**config.mk**
```make
export PLATFORM = asap7
export DESIGN_NAME = cdb_arbiter_flat
export DESIGN_NICKNAME = d
export VERILOG_FILES = /design/src/rtl/cdb_arbiter_if.sv /design/src/rtl/cdb_arbiter.sv /design/src/flat_wrapper.sv
export SDC_FILE = /design/constraint.sdc
export NUM_CORES = 1
export LEC_CHECK = 0
export BUFFER_PORTS_ARGS = -buffer_cell BUFx2_ASAP7_75t_R
export CAP_MARGIN = 20
export CORE_UTILIZATION = 45
export CORNER = TC
export CTS_BUF_LIST = BUFx16f_ASAP7_75t_R
export DETAILED_ROUTE_END_ITERATION = 6
export PLACE_DENSITY = 0.75
export SYNTH_ARGS = -nofsm -noshare
export SYNTH_HDL_FRONTEND = slang
export SYNTH_SLANG_ARGS = --single-unit
export TNS_END_PERCENT = 5
```
**constraint.sdc**
```tcl
# times in ps, capacitances in fF
create_clock -name in_clk -period 340 [get_ports in_clk]
set_clock_uncertainty 5 [all_clocks]
set_input_delay 68 -clock in_clk [delete_from_list [all_inputs] [get_ports in_clk]]
set_output_delay 68 -clock in_clk [all_outputs]
set_load 2 [all_outputs]
```
**src/rtl/cdb_arbiter_if.sv**
```systemverilog
// Bundles the functional-unit result handshakes and the registered common
// data bus driven by cdb_arbiter toward the ROB.
`ifndef GPR_SIZE
`define GPR_SIZE 64
`endif
`ifndef ROB_IDX_SIZE
`define ROB_IDX_SIZE 6
`endif

interface cdb_arbiter_if #(
  parameter int NUM_REQ = 2
);
  localparam int SRC_W = (NUM_REQ > 1) ? $clog2(NUM_REQ) : 1;

  logic [NUM_REQ-1:0]                     in_fu_valid;
  logic [NUM_REQ-1:0][`GPR_SIZE-1:0]      in_fu_value;
  logic [NUM_REQ-1:0][`ROB_IDX_SIZE-1:0]  in_fu_dst_rob_index;
  logic [NUM_REQ-1:0]                     in_fu_set_nzcv;
  logic [NUM_REQ-1:0][3:0]                in_fu_nzcv;
  logic [NUM_REQ-1:0]                     out_fu_ready;

  logic                                   out_cdb_done;
  logic [`ROB_IDX_SIZE-1:0]               out_cdb_index;
  logic [`GPR_SIZE-1:0]                   out_cdb_value;
  logic                                   out_cdb_set_nzcv;
  logic [3:0]                             out_cdb_nzcv;
  logic [SRC_W-1:0]                       out_cdb_src;

  modport master (
    output in_fu_valid, in_fu_value, in_fu_dst_rob_index, in_fu_set_nzcv, in_fu_nzcv,
    input  out_fu_ready, out_cdb_done, out_cdb_index, out_cdb_value,
           out_cdb_set_nzcv, out_cdb_nzcv, out_cdb_src
  );

  modport slave (
    input  in_fu_valid, in_fu_value, in_fu_dst_rob_index, in_fu_set_nzcv, in_fu_nzcv,
    output out_fu_ready, out_cdb_done, out_cdb_index, out_cdb_value,
           out_cdb_set_nzcv, out_cdb_nzcv, out_cdb_src
  );
endinterface

```
**src/rtl/cdb_arbiter.sv**
```systemverilog
// Buffers results from each functional unit in a private FIFO and grants the
// single registered common data bus to one non-empty FIFO per cycle, round-robin.
`ifndef GPR_SIZE
`define GPR_SIZE 64
`endif
`ifndef ROB_IDX_SIZE
`define ROB_IDX_SIZE 6
`endif

module cdb_arbiter #(
  parameter int NUM_REQ     = 2,
  parameter int QUEUE_DEPTH = 2
) (
  input  logic          in_clk,
  input  logic          in_rst_n,
  input  logic          in_flush,
  cdb_arbiter_if.slave  bus
);
  localparam int PTR_W = $clog2(QUEUE_DEPTH);
  localparam int CNT_W = PTR_W + 1;
  localparam int SRC_W = (NUM_REQ > 1) ? $clog2(NUM_REQ) : 1;

  typedef struct packed {
    logic [`GPR_SIZE-1:0]     value;
    logic [`ROB_IDX_SIZE-1:0] rob_idx;
    logic                     set_nzcv;
    logic [3:0]               nzcv;
  } entry_t;

  entry_t           mem_q   [NUM_REQ][QUEUE_DEPTH];
  logic [PTR_W-1:0] head_q  [NUM_REQ];
  logic [PTR_W-1:0] head_d  [NUM_REQ];
  logic [PTR_W-1:0] tail_q  [NUM_REQ];
  logic [PTR_W-1:0] tail_d  [NUM_REQ];
  logic [CNT_W-1:0] count_q [NUM_REQ];
  logic [CNT_W-1:0] count_d [NUM_REQ];
  logic [SRC_W-1:0] last_grant_q, last_grant_d;
  logic             cdb_done_q, cdb_done_d;
  entry_t           cdb_q, cdb_d;
  logic [SRC_W-1:0] cdb_src_q, cdb_src_d;

  entry_t           in_entry [NUM_REQ];
  logic [NUM_REQ-1:0] ready;
  logic [NUM_REQ-1:0] push;
  logic [NUM_REQ-1:0] pop;
  logic             grant_valid;
  logic [SRC_W-1:0] grant_idx;
  logic [SRC_W-1:0] cand;
  entry_t           grant_entry;

  always_comb begin
    for (int i = 0; i < NUM_REQ; i++) begin
      ready[i]             = (count_q[i] != CNT_W'(QUEUE_DEPTH));
      in_entry[i].value    = bus.in_fu_value[i];
      in_entry[i].rob_idx  = bus.in_fu_dst_rob_index[i];
      in_entry[i].set_nzcv = bus.in_fu_set_nzcv[i];
      in_entry[i].nzcv     = bus.in_fu_nzcv[i];
    end
  end

  // Scan downward so the candidate closest after last_grant is assigned last and wins.
  always_comb begin
    grant_valid = 1'b0;
    grant_idx   = '0;
    cand        = '0;
    for (int k = NUM_REQ; k >= 1; k--) begin
      cand = SRC_W'((int'(last_grant_q) + k) % NUM_REQ);
      if (count_q[cand] != '0) begin
        grant_valid = 1'b1;
        grant_idx   = cand;
      end
    end
  end

  assign grant_entry = mem_q[grant_idx][head_q[grant_idx]];

  always_comb begin
    push         = '0;
    pop          = '0;
    last_grant_d = last_grant_q;
    cdb_done_d   = 1'b0;
    cdb_d        = cdb_q;
    cdb_src_d    = cdb_src_q;
    for (int i = 0; i < NUM_REQ; i++) begin
      push[i] = bus.in_fu_valid[i] & ready[i] & ~in_flush;
      pop[i]  = grant_valid & (grant_idx == SRC_W'(i)) & ~in_flush;
      if (in_flush) begin
        head_d[i]  = '0;
        tail_d[i]  = '0;
        count_d[i] = '0;
      end else begin
        head_d[i]  = head_q[i] + PTR_W'(pop[i]);
        tail_d[i]  = tail_q[i] + PTR_W'(push[i]);
        count_d[i] = count_q[i] + CNT_W'(push[i]) - CNT_W'(pop[i]);
      end
    end
    if (grant_valid && !in_flush) begin
      cdb_done_d   = 1'b1;
      cdb_d        = grant_entry;
      cdb_src_d    = grant_idx;
      last_grant_d = grant_idx;
    end
  end

  // Storage needs no reset: occupancy is tracked solely by the counts.
  always_ff @(posedge in_clk) begin
    for (int i = 0; i < NUM_REQ; i++) begin
      if (push[i]) begin
        mem_q[i][tail_q[i]] <= in_entry[i];
      end
    end
  end

  always_ff @(posedge in_clk) begin
    if (!in_rst_n) begin
      for (int i = 0; i < NUM_REQ; i++) begin
        head_q[i]  <= '0;
        tail_q[i]  <= '0;
        count_q[i] <= '0;
      end
      last_grant_q <= SRC_W'(NUM_REQ - 1);
      cdb_done_q   <= 1'b0;
      cdb_q        <= '0;
      cdb_src_q    <= '0;
    end else begin
      for (int i = 0; i < NUM_REQ; i++) begin
        head_q[i]  <= head_d[i];
        tail_q[i]  <= tail_d[i];
        count_q[i] <= count_d[i];
      end
      last_grant_q <= last_grant_d;
      cdb_done_q   <= cdb_done_d;
      cdb_q        <= cdb_d;
      cdb_src_q    <= cdb_src_d;
    end
  end

  assign bus.out_fu_ready     = ready;
  assign bus.out_cdb_done     = cdb_done_q;
  assign bus.out_cdb_index    = cdb_q.rob_idx;
  assign bus.out_cdb_value    = cdb_q.value;
  assign bus.out_cdb_set_nzcv = cdb_q.set_nzcv;
  assign bus.out_cdb_nzcv     = cdb_q.nzcv;
  assign bus.out_cdb_src      = cdb_src_q;
endmodule

```
**src/flat_wrapper.sv**
```systemverilog
// flat-port wrapper written by rule: the top's interface ports become plain ports
module cdb_arbiter_flat 
#(
  parameter int NUM_REQ     = 2,
  parameter int QUEUE_DEPTH = 2
)
  (in_clk, in_rst_n, in_flush, bus_in_fu_valid, bus_in_fu_value, bus_in_fu_dst_rob_index, bus_in_fu_set_nzcv, bus_in_fu_nzcv, bus_out_fu_ready, bus_out_cdb_done, bus_out_cdb_index, bus_out_cdb_value, bus_out_cdb_set_nzcv, bus_out_cdb_nzcv, bus_out_cdb_src);
  cdb_arbiter_if #(.NUM_REQ(NUM_REQ)) bus_i ();
  input  logic in_clk;
  input  logic in_rst_n;
  input  logic in_flush;
  input wire logic [$bits(bus_i.in_fu_valid)-1:0] bus_in_fu_valid;
  input wire logic [$bits(bus_i.in_fu_value)-1:0] bus_in_fu_value;
  input wire logic [$bits(bus_i.in_fu_dst_rob_index)-1:0] bus_in_fu_dst_rob_index;
  input wire logic [$bits(bus_i.in_fu_set_nzcv)-1:0] bus_in_fu_set_nzcv;
  input wire logic [$bits(bus_i.in_fu_nzcv)-1:0] bus_in_fu_nzcv;
  output wire logic [$bits(bus_i.out_fu_ready)-1:0] bus_out_fu_ready;
  output wire logic [$bits(bus_i.out_cdb_done)-1:0] bus_out_cdb_done;
  output wire logic [$bits(bus_i.out_cdb_index)-1:0] bus_out_cdb_index;
  output wire logic [$bits(bus_i.out_cdb_value)-1:0] bus_out_cdb_value;
  output wire logic [$bits(bus_i.out_cdb_set_nzcv)-1:0] bus_out_cdb_set_nzcv;
  output wire logic [$bits(bus_i.out_cdb_nzcv)-1:0] bus_out_cdb_nzcv;
  output wire logic [$bits(bus_i.out_cdb_src)-1:0] bus_out_cdb_src;
  assign bus_i.in_fu_valid = bus_in_fu_valid;
  assign bus_i.in_fu_value = bus_in_fu_value;
  assign bus_i.in_fu_dst_rob_index = bus_in_fu_dst_rob_index;
  assign bus_i.in_fu_set_nzcv = bus_in_fu_set_nzcv;
  assign bus_i.in_fu_nzcv = bus_in_fu_nzcv;
  assign bus_out_fu_ready = bus_i.out_fu_ready;
  assign bus_out_cdb_done = bus_i.out_cdb_done;
  assign bus_out_cdb_index = bus_i.out_cdb_index;
  assign bus_out_cdb_value = bus_i.out_cdb_value;
  assign bus_out_cdb_set_nzcv = bus_i.out_cdb_set_nzcv;
  assign bus_out_cdb_nzcv = bus_i.out_cdb_nzcv;
  assign bus_out_cdb_src = bus_i.out_cdb_src;
  cdb_arbiter #(.NUM_REQ(NUM_REQ), .QUEUE_DEPTH(QUEUE_DEPTH)) u_core (.in_clk(in_clk), .in_rst_n(in_rst_n), .in_flush(in_flush), .bus(bus_i));
endmodule
```
After elaboration in Yosys (flattened, before gate mapping)
Memories as Yosys holds them, arrays and structs flattened.
Cells that the tools add are included.
{"block": "totals", "ff_bits": 78, "mem_bits_rw": 308, "input_bits": 155, "output_inout_bits": 79, "wordCells": 83, "mem_count": 4}
{"memory": "u_core.mem_q", "depth": 2, "width": 150, "read_ports": 1, "rd_ports_with_merged_regs": 0, "wr": 2, "line_no": "cdb_arbiter.sv:30", "text": "entry_t mem_q [NUM_REQ][QUEUE_DEPTH];"}
{"memory": "u_core.count_q", "depth": 2, "width": 2, "read_ports": 4, "rd_ports_with_merged_regs": 0, "wr": 2, "line_no": "cdb_arbiter.sv:35", "text": "logic [CNT_W-1:0] count_q [NUM_REQ];"}
{"memory": "u_core.head_q", "depth": 2, "width": 1, "read_ports": 3, "rd_ports_with_merged_regs": 0, "wr": 2, "line_no": "cdb_arbiter.sv:31", "text": "logic [PTR_W-1:0] head_q [NUM_REQ];"}
{"memory": "u_core.tail_q", "depth": 2, "width": 1, "read_ports": 2, "rd_ports_with_merged_regs": 0, "wr": 2, "line_no": "cdb_arbiter.sv:33", "text": "logic [PTR_W-1:0] tail_q [NUM_REQ];"}
{"block": "op_classes", "addsub": 10, "order_cmp": 5, "n_eq_ne": 2, "mux": 30, "bitwise_logic": 19, "reduce_logical": 6}
{"cell": "2-to-1 mux 75 bit", "count": 5}
{"cell": "2-to-1 mux 150 bit", "count": 2}
{"cell": "demux 75 bit (select 1 bit)", "count": 2}
{"cell": "2-to-1 mux 1 bit", "count": 17}
{"cell": "bitwise AND 1 bit", "count": 8}
{"cell": "2-to-1 mux 2 bit", "count": 4}
{"cell": "greater-or-equal comparator 2 bit (second input constant)", "count": 3}
{"cell": "NOT 1 -> 2 bit", "count": 3}
{"cell": "bitwise OR 1 bit", "count": 6}
{"cell": "adder 1 bit", "count": 4}
{"cell": "adder 2 x 1 -> 2 bit", "count": 2}
{"cell": "< comparator 2 x 1 -> 1 bit (second input constant)", "count": 2}
{"cell": "!= test 2 bit (second input constant)", "count": 2}
{"cell": "nonzero test 2 bit", "count": 2}
{"cell": "subtractor 2 x 1 -> 2 bit", "count": 2}
{"cell": "logical AND 1 bit", "count": 3}
{"cell": "adder 1 bit (second input constant)", "count": 2}
{"cell": "NOT 1 bit", "count": 2}
{"cell": "logical NOT 1 bit", "count": 1}

Longest topological paths before layout
Gate-level depths: netlist of run 1.
An unclocked memory read counts as a cell.
{"block": "logic_depth", "word_depth": 11, "mapped_depth": 8}

Worst setup path before layout of run 1
OpenSTA, ideal clock, no wires.
{"block": "synth_path", "path_kind": "input to register", "from": "in in_flush", "to": "mem u_core.mem_q[0][114] in the netlist's numbering", "t_arrival_ps": 260.2, "required_ps": 315.0, "slack_ps": 54.8, "stages": 8, "path_buffers": 3, "cell_sequence": "BUFx3 INVx2 OA211x2 AND2x4 BUFx3 BUFx3 NOR2x1 AO21x1"}
{"element": "from (decl)", "line_no": "flat_wrapper.sv:11", "text": "input logic in_flush;"}
{"element": "to (decl)", "line_no": "cdb_arbiter.sv:30"}

==> metrics.cfg, run 1 <==
[timing]
period_share = 0.904
maxSlewViolCount = 0
fmax_mhz = 3250
rsz0062_at_grt = false
slew_headroom = 0.539
final_hold_viol_count = 0
tightest_slew_ps = 147
setup_violations = 0
fin_crit_ps = 307
setup_tns_ps = 0

[synth]
synth.area.top_cells = DFFHQNx1 (46%), OA21x2 (12%), AO21x1 (8.3%)
ys_types = 26
synth_flop_cell = DFFHQNx1
syn_avg_cell_area_um2 = 0.135
synthArstFlopShare = 0
synth.largest_area_cell = DFFHQNx1
synth_area_um2 = 243
ys_warn_count = 1
netlist_instances = 1801
synthesis.nets = 1956
synth_top_area_share = 0.464
ys_seq_area_frac = 0.464
ys_ff_latch = 387

[placed_design]
gp_congestion = 0.552
hpwl_mm = 3.55
numPortBuffers = 233
dp_cells = 2104

[setup_path]
reg2reg_depth = 6
required_ps = 395
critPathBufInv = 1
endpoint_kind = register
crit_arrival_ps = 362
crit_cells = 6
rr_startpoint = u_core.count_q[1][0]
worst_setup_path_start_kind = register
r2r_setup_slack_ps = 33
cpLargestDelayFamily = simple AND/OR/NAND/NOR gates
cpPeakStageDelay_ps = 74
regToRegEndpoint = u_core.bus.out_cdb_value[25]
crit_chain = AND2x4 > AND3x1 > AOI21x1 > NAND2x1 > BUFx6f > OA21x2
criticalPathCategory = register to register
worstPathMaxFanout = 41
cp_slowest_cell = DFFHQNx2

[flow_run]
cap_violations = 0

[floorplan]
pin_count = 234
die_y_um = 25.2
die-area_um2 = 637
rows = 85
die_width_um = 25.2
start_util = 0.457
core_um2 = 532

[pwr]
p_leak_nw = 247
power.density_mw_per_mm2 = 13700
switching_power_w = 0.000998
p_clk_frac = 0.282
switching_share = 0.268
peakVddDrop_v = 0.00417
internal_power_w = 0.00273
combPwrFrac = 0.222
pwr-share-seq = 0.496

[global_route]
grt_start_max_net_pins = 78
overflow = 0
grt_usage = 0.0987
grt_pass1_wl_mm = 8.25
grt_pass1_vias = 15734

[cts]
cts_max_level = 1
root_buffer = BUFx16f
cts_sinks = 387
cts-buffers-inserted = 23
cts_tree = built
clk_latency_ps = 75
cts_max_path_buffers = 3
path_clk_slew_ps = 19

[worst_hold_path]
min_from = bus_in_fu_value[117]
min_path_type = input port to register
holdPathStages = 2
min_to = u_core.mem_q[1][139]

[final_layout]
area_growth_pct = 11.8
finalNetCount = 2134
drive_above_1_share = 0.411
layoutNonFillerInstCount = 2166
insertedDiodeCount = 0
final_util = 0.511
multi_input_area_um2 = 115
n_fill_cell = 2585
seq_area_um2 = 113

[drt]
vias = 16658
wl_mm = 5.39
wire_per_inst_um = 2.49
drt_iter0_markers = 537
antenna_left = 0
drc = 0
first_pass_iters = 4
viasPerCell = 7.69

[outcome]
status = completed

-- routing by layer --
layer	wire, µm	up-vias	track usage
M7	0	-	0
M6	0	0	0
M5	165	4	0.0191
M4	585	160	0.0314
M3	2520	972	0.194
M2	2120	9125	0.237
M1	-	6397	-
-- synthesized netlist by cell type (all sizes together) (5+ instances only) --
library cell,n
DFFHQN,387
OA21,284
AO21,230
AND2,168
NAND2,157
NOR2,154
BUF,147
INV,89
OAI21,77
AO221,75
OA22,8
AND3,5
-- state kept, by name, indices dropped and copies added (netlist names), 2 cells and up, named ones only --
signal,cells
u_core.mem_q,300
u_core.bus.out_cdb_index,6
u_core.count_q,4
u_core.tail_q,2
u_core.head_q,2
u_core.bus.out_cdb_value,64
u_core.bus.out_cdb_nzcv,4
-- per-stage QoR --
stage | area, µm² | total power (W) | setup slack, ps | hold slack [ps]
finish | 272 | 0.00373 | 32.8 | 4.78
detailed placement | 260 | 0.00271 | 36.0 | 58.9
global placement | 260 | 0.00270 | 38.7 | 59.0
CTS | 271 | 0.00373 | 35.5 | 0.247
floorplan | 243 | 0.00257 | 54.8 | 58.0
global route | 272 | 0.00382 | 21.9 | 1.16
-- how the worst max path moves through the flow --
stage                                   end                  from
6_report       u_core.bus.out_cdb_value[25]  u_core.count_q[1][0]
2_1_floorplan          u_core.mem_q[0][114]              in_flush
5_1_grt        u_core.bus.out_cdb_value[43]  u_core.count_q[0][0]
3_3_place_gp            u_core.mem_q[0][82]              in_flush
3_5_place_dp            u_core.mem_q[0][86]              in_flush
4_1_cts        u_core.bus.out_cdb_value[25]  u_core.count_q[1][0]
-- power groups by stage --
stage / Clock (W) / Sequential, W / Combinational (W)
after floorplan: 0 / 0.00187 / 0.000699
after global placement: 0 / 0.00189 / 0.000810
after detailed placement: 0 / 0.00189 / 0.000819
after CTS: 0.00106 / 0.00185 / 0.000826
after global routing: 0.00109 / 0.00186 / 0.000869
final: 0.00105 / 0.00185 / 0.000828
-- layout by cell type, fill, tap and decap left out, drive strengths merged --
master,count
CKINVDC,1
AOI211,1
BUF,326
AND2,168
OR5,1
OAI21,77
OR2,3
DFFHQN,387
INV,104
OR3,3
OA21,284
AO22,1
XNOR2,4
OA211,4
AOI21,2
NOR2,154
NAND2,157
AND3,5
OAI22,1
OA22,8
AO21,230
AO221,75
-- what timing repair did --
| action | in CTS | in global routing |
|---|---|---|
| setup buffers | 0 | 7 |
| gates resized for setup | 0 | 3 |
| setup endpoints to repair | 0 | 56 |
| hold buffers | 12 | 0 |
| endpoints found under the hold margin | 13 | 0 |
-- worst register-to-register path, stage by stage, from the launching register on --
cell	delay, ps
DFFHQNx2	74
AND2x4	29
AND3x1	32
AOI21x1	23
NAND2x1	27
BUFx6f	34
OA21x2	67
-- final cells by class --
type | instances | share of cell area
clock buffers | 26 | 0.0307
clock inverters | 16 | 0.00531
inverters | 89 | 0.0145
multi-input cells | 1178 | 0.424
flip-flops and latches | 387 | 0.415
well taps | 170 | 0.0182
repair buffers | 300 | 0.0916
-- logic make-up (layout without fill, tap and decap cells) --
group,Yosys count,count (layout),share of synthesized area
flip-flops,387,387,0.464
AND/OR/NAND/NOR,491,491,0.178
AO/OA/AOI/OAI,683,683,0.293
XOR/XNOR,4,4,0.00264
buffers and inverters,236,431,0.0617
Power figures use the tool's default switching activity.
==> run 2, diff against run 1 <==
--- a/config.mk
+++ b/config.mk
@@ -7,11 +7,12 @@
 export LEC_CHECK = 0
 export BUFFER_PORTS_ARGS = -buffer_cell BUFx2_ASAP7_75t_R
 export CAP_MARGIN = 20
-export CORE_UTILIZATION = 45
+export CORE_MARGIN = 1.2
+export CORE_UTILIZATION = 30
 export CORNER = TC
 export CTS_BUF_LIST = BUFx16f_ASAP7_75t_R
 export DETAILED_ROUTE_END_ITERATION = 6
-export PLACE_DENSITY = 0.75
+export PLACE_DENSITY = 0.58
 export SYNTH_ARGS = -nofsm -noshare
 export SYNTH_HDL_FRONTEND = slang
 export SYNTH_SLANG_ARGS = --single-unit
==> metrics.cfg, run 2 (synthesis gave the netlist of run 1 again) <==
[cts]
cts-buffers-inserted = 23  ; unchanged
cts_max_level = 1  ; unchanged
clk_latency_ps = 77  ; about the same
cts_max_path_buffers = 3  ; unchanged
path_clk_slew_ps = 24  ; +4 ps
root_buffer = BUFx16f
cts_tree = built
cts_sinks = 387  ; unchanged

[drt]
routed.top_layer = M5
vias = 16635  ; -0.14%
antenna_left = 0  ; unchanged
wire_per_inst_um = 2.56  ; +3.0%
m3_wirelength_mm = 2.66  ; +5.6%
wl_m2_mm = 2.44  ; +15%
drt_iter0_markers = 423  ; -21%
drc = 0  ; unchanged
viasPerCell = 7.33  ; -4.6%
first_pass_iters = 4  ; unchanged
wl_mm = 5.81  ; +7.8%
m4_length_um = 466  ; -20%

[setup_path]
rr_startpoint = u_core.count_q[1][0]
crit_arrival_ps = 387  ; +26 ps
endpoint = u_core.mem_q[1][55]
criticalPathCategory = register to register
worst_setup_path_start_kind = register
required_ps = 400  ; +5 ps
r2r_setup_slack_ps = 13  ; -20 ps
regToRegEndpoint = u_core.mem_q[1][55]
endpoint_kind = register
worstPathMaxFanout = 58  ; +41%
reg2reg_depth = 6  ; unchanged
critPathLaunch = u_core.count_q[1][0]

[global_route]
overflow = 0  ; unchanged
grt_start_max_net_pins = 78  ; unchanged
grt_pass1_vias = 15464  ; -1.7%
grt_pass1_wl_mm = 8.76  ; +6.2%
grt_usage = 0.0714  ; -0.0273

[placed_design]
gp_congestion = 0.539  ; -2.3%
hpwl_mm = 4.03  ; +14%
numPortBuffers = 233  ; unchanged

[timing]
maxSlewViolCount = 0  ; unchanged
fmax_mhz = 3050  ; -6.1%
setup_violations = 0  ; unchanged
setup_tns_ps = 0  ; unchanged
tightest_slew_ps = 187  ; +40.0 ps
final_hold_viol_count = 0  ; unchanged
fin_crit_ps = 327  ; +20.1 ps
period_share = 0.963  ; +0.0591
rsz0062_at_grt = false
slew_headroom = 0.414  ; -0.125

[final_layout]
largest_reg_flops = 300  ; unchanged
area_growth_pct = 13.2
finalNetCount = 2146  ; +0.56%
drive_above_1_share = 0.414  ; +0.00323
n_fill_cell = 3670  ; +42%
mostFrequentLayoutCell = DFFHQNx1
mostFrequentLayoutCells = DFFHQNx1 (384), OA21x2 (284), BUFx2 (257), AO21x1 (229), AND2x2 (165)
insertedDiodeCount = 0  ; unchanged

[floorplan]
pin_count = 234  ; unchanged
rows = 104  ; +22%
core_um2 = 798  ; +50%
start_util = 0.305  ; -0.152
die_y_um = 30.9  ; +22%
die_width_um = 30.9  ; +22%
die-area_um2 = 953  ; +50%

[worst_hold_path]
min_path_type = input port to register
holdPathStages = 2  ; unchanged

[pwr]
power.total_w = 0.00373  ; +0.15%
p_leak_nw = 248  ; +0.37%
power.density_mw_per_mm2 = 13600  ; -1.0%
peakVddDrop_v = 0.00485  ; +16%

[flow_run]
cap_violations = 0  ; unchanged

[outcome]
status = completed

==> run 2: area by class of cell <==
class | instances | area, µm² | area share
multi-input cells | 1178 | 115 | 0.419
inverters | 89 | 3.95 | 0.0144
clock buffers | 27 | 8.66 | 0.0315
clock inverters | 14 | 1.02 | 0.00371
repair buffers | 312 | 25.7 | 0.0934
well taps | 261 | 7.61 | 0.0277
flip-flops and latches | 387 | 113 | 0.410
==> run 2: how the worst min path moves through the flow <==
stage	to	startpoint	slack, ps
floorplan	u_core.mem_q[0][0]	u_core.mem_q[0][0]	58
global placement	u_core.mem_q[0][33]	u_core.mem_q[0][33]	59
detailed placement	u_core.mem_q[0][12]	u_core.mem_q[0][12]	59
CTS	u_core.mem_q[0][139]	bus_in_fu_value[53]	0.1
global route	u_core.mem_q[1][146]	bus_in_fu_value[124]	0.7
finish	u_core.mem_q[0][136]	bus_in_fu_value[50]	4
==> run 2: timing repair <==
item                                   CTS  global route
endpoints found under the hold margin   32             0
hold buffers                            24             0
setup endpoints to repair                0             3
gates resized for setup                  0             1
setup buffers                            0             0
==> run 2: report_power, final <==
group          switching (W)  total [W]  internal, W
Clock               0.000496    0.00106     0.000561
Combinational       0.000353   0.000830     0.000477
Sequential          0.000141    0.00184      0.00170
==> run 2: per-layer routing <==
| layer | vias to the layer above | track usage |
|---|---|---|
| M1 | 6420 | - |
| M2 | 9227 | 0.172 |
| M3 | 835 | 0.140 |
| M4 | 153 | 0.0178 |
| M5 | 0 | 0.0178 |
| M6 | 0 | 0 |
| M7 | - | 0 |
==> run 2: worst max-delay path: stages, from the launching register on <==
cell      delay [ps]
DFFHQNx2          78
INVx1             20
OA211x2           37
NAND2x2           20
BUFx24            33
NAND2x1           37
OA21x2            27
==> run 2: per-stage QoR <==
step	util	instance area (µm²)	setup WS, ps	std cells	hold slack [ps]
finish	0.345	275	12.7	2268	3.94
global route	0.345	275	3.18	2268	0.729
CTS	0.345	275	32.8	2268	0.137
detailed placement	0.331	264	31.5	2203	59.2
global placement	0.331	264	33.8	2203	59.0
floorplan	-	243	54.8	1801	58.0
==> run 3, diff against run 2 <==
==> constraint.sdc (replaced) <==
# times in ps, capacitances in fF
create_clock -name in_clk -period 320 [get_ports in_clk]
set_clock_uncertainty 5 [all_clocks]
set_input_delay 64 -clock in_clk [delete_from_list [all_inputs] [get_ports in_clk]]
set_output_delay 64 -clock in_clk [all_outputs]
set_load 2 [all_outputs]
==> metrics.cfg, run 3 (synthesis gave the netlist of run 1 again) <==
[outcome]
status = completed

[global_route]
grt_usage = 0.0722  ; +0.000865
grt_start_max_net_pins = 78  ; unchanged
overflow = 0  ; unchanged
grt_pass1_vias = 15703  ; +1.5%
grt_pass1_wl_mm = 8.89  ; +1.4%

[pwr]
power.density_mw_per_mm2 = 14200  ; +5.0%
peakVddDrop_v = 0.00505  ; +4.1%
p_leak_nw = 256  ; +3.1%

[final_layout]
n_fill_cell = 3660  ; -0.27%
mostFrequentLayoutCell = DFFHQNx1
multi_input_area_um2 = 115  ; unchanged
seq_area_um2 = 113  ; about the same
largest_reg_flops = 300  ; unchanged
area_growth_pct = 15.9
mostFrequentLayoutCells = DFFHQNx1 (385), BUFx2 (321), OA21x2 (284), AO21x1 (229), AND2x2 (165)
finalNetCount = 2226  ; +3.7%
insertedDiodeCount = 0  ; unchanged
drive_above_1_share = 0.437  ; +0.0230

[timing]
slew_headroom = 0.486  ; +0.0716
setup_tns_ps = 0  ; unchanged
rsz0062_at_grt = false
final_hold_viol_count = 0  ; unchanged
setup_violations = 0  ; unchanged
fmax_mhz = 3230  ; +5.8%
timing.final.ws_setup_ps = 10.5  ; -2.18 ps
fin_crit_ps = 310  ; -17.8 ps
tightest_slew_ps = 164  ; -22.9 ps
holdWs_ps = 5.36  ; +1.42 ps
period_share = 0.967  ; +0.00449
maxSlewViolCount = 0  ; unchanged

[floorplan]
start_util = 0.305  ; unchanged
die-area_um2 = 953  ; unchanged
pin_count = 234  ; unchanged
die_y_um = 30.9  ; unchanged
die_width_um = 30.9  ; unchanged
rows = 104  ; unchanged
core_um2 = 798  ; unchanged

[setup_path]
required_ps = 378  ; -22 ps
endpoint_kind = register
reg2reg_depth = 6  ; unchanged
crit_arrival_ps = 368  ; -20 ps
cpPeakStageDelay_ps = 66  ; -12 ps
crit_cells = 6  ; unchanged
crit_chain = INVx1 > OA211x2 > NAND2x2 > BUFx24 > NAND2x1 > OA21x2
critPathBufInv = 2  ; unchanged
criticalPathCategory = register to register
cpLargestDelayFamily = flip-flops
worstPathMaxFanout = 58  ; unchanged
worst_setup_path_start_kind = register
cp_slowest_cell = DFFHQNx1

[cts]
cts_tree = built
cts_sinks = 387  ; unchanged
root_buffer = BUFx16f
cts-buffers-inserted = 24  ; +4.3%
cts_max_path_buffers = 3  ; unchanged
cts-resized-gates = 0  ; unchanged
cts_max_level = 1  ; unchanged
path_clk_slew_ps = 17  ; -7 ps
clk_latency_ps = 77  ; about the same

[placed_design]
hpwl_mm = 4.06  ; +0.73%
gp_congestion = 0.534  ; -0.95%
post-place-ws_ps = 19.4  ; -12.1 ps
numPortBuffers = 233  ; unchanged

[drt]
first_pass_iters = 4  ; unchanged
antenna_left = 0  ; unchanged
wire_per_inst_um = 2.51  ; -1.9%
drc = 0  ; unchanged
vias = 16783  ; +0.89%
viasPerCell = 7.14  ; -2.6%
drt_iter0_markers = 448  ; +5.9%
wl_mm = 5.91  ; +1.7%

[flow_run]
cap_violations = 0  ; unchanged

[worst_hold_path]
min_path_type = input port to register
holdPathStages = 2  ; unchanged

==> run 3: cell types whose count changed in the layout (fill, tap and decap cells not counted), sizes merged <==
| cell | change |
|---|---|
| BUF | +79 |
| CKINVDC | +1 |
| INV | +2 |
==> run 3: cell type report <==
| cell class | instances | share of cell area |
|---|---|---|
| repair buffers | 391 | 0.113 |
| inverters | 89 | 0.0140 |
| multi-input cells | 1178 | 0.409 |
| well taps | 261 | 0.0270 |
| clock buffers | 27 | 0.0307 |
| clock inverters | 17 | 0.00564 |
| flip-flops and latches | 387 | 0.401 |
==> run 3: worst paths after layout <==
kind                             start             endpoint  slack (ps)
setup reg to reg  u_core.count_q[1][0]  u_core.mem_q[1][52]          10
hold / removal     bus_in_fu_value[75]  u_core.mem_q[1][97]           5
setup / recovery  u_core.count_q[1][0]  u_core.mem_q[1][52]          10
hold reg to reg    u_core.mem_q[0][63]  u_core.mem_q[0][63]          59
==> run 3: what timing repair did <==
item,4_1_cts,5_1_grt
setup endpoints to repair,0,6
hold buffers,82,6
endpoints found under the hold margin,124,6
setup buffers,0,0
==> run 3: power breakdown <==
part | internal [W] | total [W] | switching (W)
clock | 0.000603 | 0.00115 | 0.000547
combinational | 0.000522 | 0.000901 | 0.000379
sequential | 0.00181 | 0.00196 | 0.000150
==> run 3: stage by stage <==
| stage | util | instance area [µm²] | cells | power (W) |
|---|---|---|---|---|
| after floorplan | - | 243 | 1801 | 0.00273 |
| after global placement | 0.332 | 265 | 2218 | 0.00288 |
| after detailed placement | 0.332 | 265 | 2218 | 0.00289 |
| after CTS | 0.353 | 281 | 2344 | 0.00404 |
| after global routing | 0.353 | 282 | 2350 | 0.00413 |
| final | 0.353 | 282 | 2350 | 0.00401 |
==> run 3: routing by layer <==
layer / vias up / track usage / wire, µm
M1: 6582 / - / -
M2: 9277 / 0.175 / 2490
M3: 772 / 0.143 / 2750
M4: 152 / 0.0187 / 470
M5: 0 / 0.0150 / 194
M6: 0 / 0 / 0
M7: - / 0 / 0
